$ cat config.mk
export PLATFORM = asap7
export DESIGN_NAME = ext_arbiter
export DESIGN_NICKNAME = d
export VERILOG_FILES = /design/src/rtl/ext_arbiter.sv
export SDC_FILE = /design/constraint.sdc
export NUM_CORES = 1
export LEC_CHECK = 0
export BUFFER_PORTS_ARGS = -buffer_cell BUFx2_ASAP7_75t_R
export CAP_MARGIN = 25
export CORE_ASPECT_RATIO = 1.2
export CORE_MARGIN = 3
export CORE_UTILIZATION = 35
export CORNER = BC
export CTS_CLUSTER_DIAMETER = 50
export DETAILED_ROUTE_END_ITERATION = 8
export GPL_ROUTABILITY_DRIVEN = 0
export PLACE_DENSITY_LB_ADDON = 0.12
export SLEW_MARGIN = 30
export SYNTH_ARGS = -nofsm -noshare
export SYNTH_HDL_FRONTEND = slang
export SYNTH_SLANG_ARGS = --single-unit
$ cat constraint.sdc
# times in ps, capacitances in fF
create_clock -name clk -period 190 [get_ports clk]
set_input_delay 38 -clock clk [delete_from_list [all_inputs] [get_ports clk]]
set_output_delay 38 -clock clk [all_outputs]
set_load 1 [all_outputs]
$ cat src/rtl/ext_arbiter.sv
// Shares one combinational immediate extender between two requesters, round-robin on ties.
// Latency: request edge -> ack two cycles later; one result per 2 cycles when alternating, per 3 for one requester.
module ext_arbiter #(
   parameter int IMM_W  = 16,
   parameter int DATA_W = 32
) (
   input  logic              clk,
   input  logic              reset,
   input  logic              req0,
   input  logic [IMM_W-1:0]  imm0,
   input  logic [1:0]        eop0,
   output logic              ack0,
   output logic [DATA_W-1:0] res0,
   input  logic              req1,
   input  logic [IMM_W-1:0]  imm1,
   input  logic [1:0]        eop1,
   output logic              ack1,
   output logic [DATA_W-1:0] res1,
   output logic [IMM_W-1:0]  ext_imm,
   output logic [1:0]        ext_EOp,
   input  logic [DATA_W-1:0] ext_in,
   output logic              busy
);

   typedef enum logic [1:0] {
      IDLE   = 2'd0,
      LAUNCH = 2'd1,
      DONE   = 2'd2
   } state_t;

   state_t              state_q, state_d;
   logic                grant_q, grant_d;
   logic                last_grant_q, last_grant_d;
   logic                ack0_q, ack0_d;
   logic                ack1_q, ack1_d;
   logic [DATA_W-1:0]   res0_q, res0_d;
   logic [DATA_W-1:0]   res1_q, res1_d;
   logic [IMM_W-1:0]    ext_imm_q, ext_imm_d;
   logic [1:0]          ext_eop_q, ext_eop_d;
   logic                busy_q, busy_d;
   logic                pick;
   logic                other_req;

   always_comb begin
      state_d      = state_q;
      grant_d      = grant_q;
      last_grant_d = last_grant_q;
      ack0_d       = 1'b0;
      ack1_d       = 1'b0;
      res0_d       = res0_q;
      res1_d       = res1_q;
      ext_imm_d    = ext_imm_q;
      ext_eop_d    = ext_eop_q;
      pick         = 1'b0;
      other_req    = 1'b0;

      case (state_q)
         IDLE: begin
            if (req0 || req1) begin
               // On a tie the requester that did not win last time goes next.
               pick         = (req0 && req1) ? ~last_grant_q : req1;
               grant_d      = pick;
               last_grant_d = pick;
               ext_imm_d    = pick ? imm1 : imm0;
               ext_eop_d    = pick ? eop1 : eop0;
               state_d      = LAUNCH;
            end
         end
         LAUNCH: begin
            if (grant_q) begin
               res1_d = ext_in;
               ack1_d = 1'b1;
            end else begin
               res0_d = ext_in;
               ack0_d = 1'b1;
            end
            state_d = DONE;
         end
         DONE: begin
            // The just-acked requester is ignored here so a lingering req cannot double-fire.
            pick      = ~grant_q;
            other_req = grant_q ? req0 : req1;
            if (other_req) begin
               grant_d      = pick;
               last_grant_d = pick;
               ext_imm_d    = pick ? imm1 : imm0;
               ext_eop_d    = pick ? eop1 : eop0;
               state_d      = LAUNCH;
            end else begin
               state_d = IDLE;
            end
         end
         default: state_d = IDLE;
      endcase

      busy_d = (state_d != IDLE);
   end

   always_ff @(posedge clk) begin
      if (!reset) begin
         state_q      <= IDLE;
         grant_q      <= 1'b0;
         last_grant_q <= 1'b1;
         ack0_q       <= 1'b0;
         ack1_q       <= 1'b0;
         res0_q       <= '0;
         res1_q       <= '0;
         ext_imm_q    <= '0;
         ext_eop_q    <= 2'b00;
         busy_q       <= 1'b0;
      end else begin
         state_q      <= state_d;
         grant_q      <= grant_d;
         last_grant_q <= last_grant_d;
         ack0_q       <= ack0_d;
         ack1_q       <= ack1_d;
         res0_q       <= res0_d;
         res1_q       <= res1_d;
         ext_imm_q    <= ext_imm_d;
         ext_eop_q    <= ext_eop_d;
         busy_q       <= busy_d;
      end
   end

   assign ack0    = ack0_q;
   assign ack1    = ack1_q;
   assign res0    = res0_q;
   assign res1    = res1_q;
   assign ext_imm = ext_imm_q;
   assign ext_EOp = ext_eop_q;
   assign busy    = busy_q;

endmodule

==> results of run 1 <==
## stage by stage
| stage | instance area, µm² | utilization [%] |
|---|---|---|
| 2_1_floorplan | 65.4 | - |
| 3_3_place_gp | 78.6 | 43.4 |
| 3_5_place_dp | 78.6 | 43.4 |
| 4_1_cts | 81.0 | 44.7 |
| 5_1_grt | 81.0 | 44.7 |
| 6_report | 81.0 | 44.7 |
## area by class of cell
cell class	count	area, µm²
clock inverter	3	0.292
sequential	89	26.0
multi-input combinational	264	31.6
timing repair buffer	176	13.5
clock buffer	13	2.10
fill	973	100
inverter	100	4.42
tap	108	3.15
## placed cells by master (no fill, tap or decap), types with 2 or more instances in the layout
| cell type | n |
|---|---|
| NOR2x1 | 2 |
| INVx1 | 98 |
| DFFHQNx1 | 89 |
| BUFx24 | 2 |
| BUFx2 | 157 |
| BUFx3 | 14 |
| INVx3 | 2 |
| BUFx4 | 9 |
| AND2x2 | 15 |
| AND3x1 | 2 |
| AOI221x1 | 5 |
| OA21x2 | 3 |
| AO21x1 | 33 |
| AO211x2 | 29 |
| NAND2x1 | 66 |
| OR3x2 | 2 |
| OA211x2 | 96 |
| BUFx6f | 6 |
| AOI211x1 | 2 |
| AO31x2 | 4 |
## kinds of logic after synthesis
| group | count (synthesis) | synth area share, % |
|---|---|---|
| AOI/OAI and AO/OA | 174 | 36.3 |
| buffers and inverters | 141 | 12.0 |
| DFF | 89 | 39.7 |
| and+or+nand+nor | 90 | 12.1 |
## registers in the layout, summed over array words and instances, names as in the netlist
name and cells:
ack0 1, ack1 1, busy 1, ext_EOp 2, ext_imm 16, grant_q 1
last_grant_q 1, res0 32, res1 32, state_q 2
## where the power goes
part           switching [mW]  internal (mW)
logic                   0.217          0.259
registers              0.0388          0.796
clock network           0.261          0.307
total                   0.517           1.36
## worst max path at each step
stage | startpoint | end | slack (ps)
final | grant_q$_SDFFE_PN0P_ | ext_imm[7]$_SDFFE_PN0P_ | 10
after global placement | grant_q$_SDFFE_PN0P_ | res0[22]$_SDFFE_PN0P_ | 12
after floorplan | state_q[1]$_SDFF_PN0_ | res1[10]$_SDFFE_PN0P_ | 15
after detailed placement | grant_q$_SDFFE_PN0P_ | res0[22]$_SDFFE_PN0P_ | 10
after CTS | grant_q$_SDFFE_PN0P_ | ext_imm[7]$_SDFFE_PN0P_ | 11
after global routing | grant_q$_SDFFE_PN0P_ | ext_imm[7]$_SDFFE_PN0P_ | 4
## layer usage
layer | track usage [%] | part of all wire (%) | wire length, µm | up-vias
M3 | 9.46 | 42 | 724 | 235
M5 | 2.81 | 7.6 | 131 | 2
M4 | 3.45 | 13 | 225 | 84
M6 | 0 | 0 | 0 | 0
M1 | - | - | - | 1960
M7 | 0 | 0 | 0 | -
M2 | 10.3 | 38 | 651 | 2423
==> impl_results.md, run 1 <==
- Latest clock arrival within the worst-skew pair: between 40 and 50 ps
- P&R area growth vs syn: 23.9%
- Syn nets: 566
- Clock Pin Slew Worst Setup and Hold Paths: 22 ps
- Reg2reg end: ext_imm[7]$_SDFFE_PN0P_
- RSZ-0062 raised after global routing: false
- CTS Hold Bufs: 0
- Initial DRT Pass Iterations: 4
- Worst EP required: 225 ps
- Commonest cells in the netlist: INVx1, OA211x2, DFFHQNx1, NAND2x1, AO21x1
- DR iter-0 viols: 110
- Die Y: about 21 µm
- Ys flop type: DFFHQNx1
- Number of gates resized after CTS: 0
- Total track usage: 5.26%
- Dpl ws: about 10 ps
- Clock sink count: between 80 and 90
- Residual DRC: 0
- Grt total ovfl: 0
- Reg2reg setup slack: roughly 10 ps
- Worst-margin pin slew: slightly below 60 ps
- CP max-delay cell: DFFHQNx1
- Die area: 388 µm²
- Largest net degree at the start of global routing: between 40 and 50
- Slew headroom: 81.6%
- Routed WL: 1730 µm
- Vias in the first global route: around 4500
- Min-delay src: ext_in[4]
- Cell family with most CP delay: compound AO/OA/AOI/OAI gates
- Synth Instances: about 500
- Async SR Flop Fraction: 0%
- Hold path depth: 2
- CORE AREA: roughly 180 µm²
- Share of the synthesized area in the top cell type: between 30 and 40%
- CTS buffer count: 9
- Reg2Reg Depth: 4
- Fin crit share: 94.8%
- # IOs: 157
- Htree depth: 3
- Share of post-route cells with drive strength above 1: a little over half
- IO Port Bufs: around 160
- Post-synth cell types: 24
- Startpoint Class: register
- Final ANT Viol Nets: 0
- WP depth: 4
- Layout Nets: 712
- Yosys Warn Count: 1
- Sequential area share after synthesis: 39.7%
- Clk buf depth: 2
- RR Startpoint: grant_q$_SDFFE_PN0P_
- Top-count cell post-synth: INVx1
- Cell Pwr Density: 23200 nW/µm²
- Initial core utilization: 36.1%
- Hold Crit Class: in -> reg
- Non-filler instance count after layout: approximately 750
- Final setup vio count: 0
- Vias per std cell: 6.25
- Skew final: 2.78 ps
- Fin. Hold Viols: 0
- # Max-Cap Violations: 0
- Worst Path Arrival: 215 ps
- N_diodes: 0
- Total power: 1.88 mW
- Max Fclk: 5.55 GHz
- Yosys top cell by area: DFFHQNx1
- Crit path max fanout: 21
- Root Driver: BUFx4
- DR vias: about 4700
- Synth Cell Area: 65.4 µm²
- TritonCTS clock tree: built
- First-pass GRT wire length: 2560 µm
- Status: finished, final reports clean
- WHS: 7.59 ps
- Final Critical Period: roughly 180 ps
- Hold EP: res0[4]$_SDFFE_PN0P_
- Dpl hpwl: 1430 µm
- Placed cell count: between 700 and 800
- Seq cells post-synth: 89
- Mean Syn Cell Area: approximately 0.13 µm²
- Die width: 18.5 µm
- Post-CTS Repair Setup Buffers: 0
- CP endpoint kind: register
- Critical Path, Cell by Cell: AND2x2, AO211x2, OA211x2, AOI221x1
- Final TNS setup: 0 ps
- Max VDD drop: 5760 µV
- Bufs and invs on worst path: 0
- Routed length per placed instance: 2.30 µm
- Pleak: between 40 and 50 nW
- Max stage delay on crit path: around 53 ps
- Final worst slack: 9.83 ps
- Row cnt: 54
- Fin. max-slew vios: 0
- Crit path kind: reg -> reg
- Main area contributors after synthesis: DFFHQNx1, OA211x2, AO211x2, NAND2x1, INVx1
(Power assumes the default switching activity.)
==> inputs of run 2 (changes only) <==
- CORE_UTILIZATION: 35 -> 48
- PLACE_DENSITY: unset -> 0.86
- PLACE_DENSITY_LB_ADDON: 0.12 -> unset
==> run 2 against run 1 <==
Largest cell class unchanged. Die area down 19%. Hold slack worse by 0.075 ps. Total power down 2.0%. Largest power group unchanged. Critical path type unchanged. Worst setup slack worse by 3.1 ps.
==> impl_results.md, run 2 (synthesis gave the netlist of run 1 again) <==
- Cell Pwr Density: 22800 nW/µm²
- CTS Hold Bufs: 0
- WHS: between 7 and 8 ps
- # IOs: 157
- Post-CTS Repair Setup Buffers: 0
- CP endpoint kind: register
- Crit path max fanout: 21
- IO Port Bufs: 156
- Total power: 1.84 mW
- Routed length per placed instance: 2.23 µm
- Dpl ws: a little under 6 ps
- DR iter-0 viols: 89
- Fin. max-slew vios: 0
- Critical Path End: ext_imm[4]$_SDFFE_PN0P_
- Routed WL: approximately 1600 µm
- Htree depth: 3
- Placed cell count: 721
- Reg2Reg Depth: 5
- Fin. Hold Viols: 0
- Clk buf depth: 2
- Pint: 1.30 mW
- Residual DRC: 0
- Crit path kind: reg -> reg
- CTS buffer count: 9
- Vias per std cell: roughly 6.5
- Startpoint Class: register
- Register area: between 20 and 30 µm²
- Worst Path Arrival: 232 ps
- Share of post-route cells with drive strength above 1: between 50% and 60%
- Final TNS setup: 0 ps
- Fill count: 625
- Largest net degree at the start of global routing: 39
- Sequential Power Share: 45.4%
- N_diodes: 0
- Initial core utilization: between 40% and 50%
- Worst setup path startpoint: state_q[1]$_SDFF_PN0_
- Row cnt: 46
- Number of gates resized after CTS: 0
- CORE AREA: 131 µm²
- Final worst slack: 6.74 ps
- Latest clock arrival within the worst-skew pair: 49 ps
- Max Fclk: 5.46 GHz
- Grt total ovfl: 0
- P&R area growth vs syn: 23.2%
- Skew final: 3.61 ps
- Die width: 16.7 µm
- DR vias: 4813
- Die Y: around 19 µm
- Vias in the first global route: 4635
- Final setup vio count: 0
- Reg2reg end: ext_imm[4]$_SDFFE_PN0P_
- Reg2reg setup slack: 7 ps
- Hold Crit Class: in -> reg
- Clock network fraction of total power: 28.8%
- Clock sink count: 89
- Area of the multi-input gates: 31.6 µm²
- Combinational power share: between 20 and 30%
- Root Driver: BUFx4
- Total track usage: 6.08%
- Slew headroom: about four fifths
- Status: finished, final reports clean
- Worst EP required: 238 ps
- Dpl hpwl: between 1000 and 1500 µm
- Fin crit share: a little over nine tenths
- Clock Pin Slew Worst Setup and Hold Paths: 23 ps
- RSZ-0062 raised after global routing: false
- Die area: about 310 µm²
- Commonest non-fill, non-tap cell in the layout: BUFx2
- # Max-Cap Violations: 0
- TritonCTS clock tree: built
- Psw: 541 µW
- Commonest cells after routing, fill and taps aside: BUFx2, INVx1, OA211x2
- Non-filler instance count after layout: roughly 740
- Final ANT Viol Nets: 0
- Worst-margin pin slew: 58.1 ps
- RR Startpoint: state_q[1]$_SDFF_PN0_
- Final Critical Period: 183 ps
- Initial DRT Pass Iterations: 3
- Pleak: 46.4 nW
- Sw Share: 29.4%
- Layout Nets: 712
- Max VDD drop: 9020 µV
- First-pass GRT wire length: between 2000 and 2500 µm
[run 2: cell types whose count changed in the layout (fill, tap and decap cells not counted), sizes merged]
cell and change:
BUF -2, INV +1, CKINVDC +1
[run 2: how the worst min path moves through the flow]
| stage | endpoint | from | depth (start not counted) | slack, ps |
|---|---|---|---|---|
| finish | res0[24]$_SDFFE_PN0P_ | ext_in[24] | 2 | 8 |
| global route | res0[26]$_SDFFE_PN0P_ | ext_in[26] | 2 | 4 |
| CTS | res1[26]$_SDFFE_PN0P_ | ext_in[26] | 2 | 6 |
| detailed placement | ext_imm[7]$_SDFFE_PN0P_ | ext_imm[7]$_SDFFE_PN0P_ | 1 | 42 |
| global placement | ext_EOp[1]$_SDFFE_PN0P_ | ext_EOp[1]$_SDFFE_PN0P_ | 1 | 43 |
| floorplan | ext_EOp[1]$_SDFFE_PN0P_ | ext_EOp[1]$_SDFFE_PN0P_ | 1 | 41 |
[run 2: worst max-delay path, cell delays in order, from the launching register on]
cell	delay [ps]
DFFHQNx1	41
INVx1	14
BUFx3	33
NAND2x1	28
OA211x2	39
OA211x2	22
[run 2: cell type report]
type                       instances  area share (%)
inverter                         100            5.48
clock inverter                     5            1.01
tap                               92            3.33
timing repair buffer             176            16.7
multi-input combinational        264            39.3
clock buffer                      11            1.97
sequential                        89            32.2
[run 2: power by group through the flow]
stage / sequential, mW / combinational, mW / clock [mW]
CTS: 0.835 / 0.482 / 0.533
global placement: 0.862 / 0.473 / 0
finish: 0.835 / 0.476 / 0.529
floorplan: 0.858 / 0.346 / 0
global route: 0.838 / 0.502 / 0.552
detailed placement: 0.863 / 0.480 / 0
[run 2: through the flow]
stage          cell area [µm²]  util [%]
2_1_floorplan             65.4         -
3_3_place_gp              78.2      59.5
3_5_place_dp              78.2      59.5
4_1_cts                   80.6      61.3
5_1_grt                   80.6      61.3
6_report                  80.6      61.3
[run 2: routing by layer]
| metal | vias to the layer above | global-route usage (%) | routed length, µm |
|---|---|---|---|
| M1 | 1960 | - | - |
| M2 | 2482 | 10.3 | 530 |
| M3 | 294 | 11.1 | 687 |
| M4 | 77 | 5.85 | 303 |
| M5 | 0 | 2.91 | 121 |
| M6 | 0 | 0 | 0 |
| M7 | - | 0 | 0 |
==> inputs of run 3 (changes only) <==
- CORE_ASPECT_RATIO: 1.2 -> 0.5
==> run 3 against run 2 <==
Critical endpoint is now res0[19]$_SDFFE_PN0P_. Global-route usage rose by 0.096 points. Register-to-register slack improved by 10 ps. Critical path type unchanged. Sequential power barely moved. Total power rose by 5.9%. Largest power group unchanged.
==> impl_results.md, run 3 (synthesis gave the netlist of run 1 again) <==
- Latest clock arrival within the worst-skew pair: about 48 ps
- Pint: 1.43 mW
- DR vias: 4881
- Total track usage: roughly 6.2%
- CP endpoint kind: register
- Final ANT Viol Nets: 0
- WL M4: 191 µm
- CTS buffer count: 9
- Worst-margin pin slew: 59.6 ps
- Fin. max-slew vios: 0
- Sequential Power Share: 42.8%
- Root Driver: BUFx4
- # Max-Cap Violations: 0
- TritonCTS clock tree: built
- Residual DRC: 0
- M3 wire length: 783 µm
- First-pass GRT wire length: 2560 µm
- Cell Pwr Density: 24400 nW/µm²
- Post-CTS Repair Setup Buffers: 0
- Dpl hpwl: 1370 µm
- Worst EP required: 231 ps
- IO Port Bufs: 156
- Number of gates resized after CTS: 0
- Initial core utilization: between 50% and 60%
- Max stage delay on crit path: 52 ps
- P&R area growth vs syn: 22.2%
- Crit path max fanout: 21
- Die width: around 23 µm
- Routed length per placed instance: 2.41 µm
- Pleak: 47.0 nW
- Status: finished, final reports clean
- Row cnt: 29
- Worst Path Arrival: 214 ps
- Bufs and invs on worst path: 2
- # IOs: 157
- CP max-delay cell: DFFHQNx1
- Clock sink count: 89
- DR iter-0 viols: 135
- Commonest non-fill, non-tap cell in the layout: BUFx2
- Clk buf depth: 2
- Die Y: 14.3 µm
- Critical Path, Cell by Cell: INVx3, OR3x2, BUFx3, NAND2x1, OA211x2
- Skew final: 3.07 ps
- Grt total ovfl: 0
- Slew headroom: 81.4%
- Initial DRT Pass Iterations: 3
- CTS Hold Bufs: 0
- Reg2reg setup slack: 17 ps
- Layout Nets: 711
- Die area: around 320 µm²
- Max VDD drop: around 10000 µV
- WHS: approximately 8.4 ps
- Commonest cells after routing, fill and taps aside: BUFx2, INVx1, OA211x2
- Final TNS setup: 0 ps
- Fin. Hold Viols: 0
- Final setup vio count: 0
- Wire length on M2: 538 µm
- Vias per std cell: 6.95
- Clock network fraction of total power: ~33%
- Startpoint Class: register
- Routed WL: 1690 µm
- N_diodes: 0
- Clock Pin Slew Worst Setup and Hold Paths: 21 ps
- Fin crit share: around nine tenths
- Sw Share: 26.6%
- Hold Crit Class: in -> reg
- Crit path kind: reg -> reg
- Largest net degree at the start of global routing: 34
- Psw: 518 µW
- Cell family with most CP delay: flip-flops
- Vias in the first global route: ~4700
- Max Fclk: ~5.8 GHz
- RSZ-0062 raised after global routing: false
- Final Critical Period: 173 ps
- Htree depth: 3
- Combinational power share: ~25%
- CORE AREA: roughly 130 µm²
- Share of post-route cells with drive strength above 1: 53.3%
==> run 3: changes by cell type in the layout (fill, tap and decap cells not counted), sizes merged <==
cell,before,now
BUF,187,189
CKINVDC,1,0
INV,104,102
==> run 3: area by class of cell <==
cell class / instances / area, µm²
Sequential cell: 89 / 26.0
Clock buffer: 14 / 2.58
Tap cell: 58 / 1.69
Inverter: 100 / 4.42
Clock inverter: 2 / 0.190
Multi-Input combinational cell: 264 / 31.6
Timing Repair Buffer: 175 / 13.4
Fill cell: 647 / 49.0
==> run 3: power groups by stage <==
stage / registers (mW) / logic (mW) / clock network [mW]
detailed placement: 0.862 / 0.483 / 0
CTS: 0.835 / 0.484 / 0.643
global route: 0.838 / 0.504 / 0.662
finish: 0.835 / 0.477 / 0.638
floorplan: 0.858 / 0.346 / 0
global placement: 0.862 / 0.477 / 0
==> run 3: final timing paths <==
path | endpoint | startpoint | depth (start not counted)
max | res0[19]$_SDFFE_PN0P_ | grant_q$_SDFFE_PN0P_ | 5
min | res1[27]$_SDFFE_PN0P_ | ext_in[27] | 2
min reg2reg | ext_imm[7]$_SDFFE_PN0P_ | ext_imm[7]$_SDFFE_PN0P_ | 1
max reg2reg | res0[19]$_SDFFE_PN0P_ | grant_q$_SDFFE_PN0P_ | 5
==> run 3: through the flow <==
stage,cell area (µm²),utilization [%],power (mW),setup WS [ps],instances
5_1_grt,79.9,62.0,2.00,11.3,702
3_3_place_gp,77.1,59.8,1.34,18.7,686
2_1_floorplan,65.4,-,1.20,14.7,494
6_report,79.9,62.0,1.95,16.9,702
4_1_cts,79.9,62.0,1.96,19.1,702
3_5_place_dp,77.1,59.8,1.34,16.3,686
==> run 3: metal layers <==
metal	up-vias	share of wire, %	track usage, %
M5	6	10	3.85
M6	2	0	0
M1	1958	-	-
M4	127	11	3.49
M2	2509	32	10.9
M7	-	0	0
M3	279	46	12.1
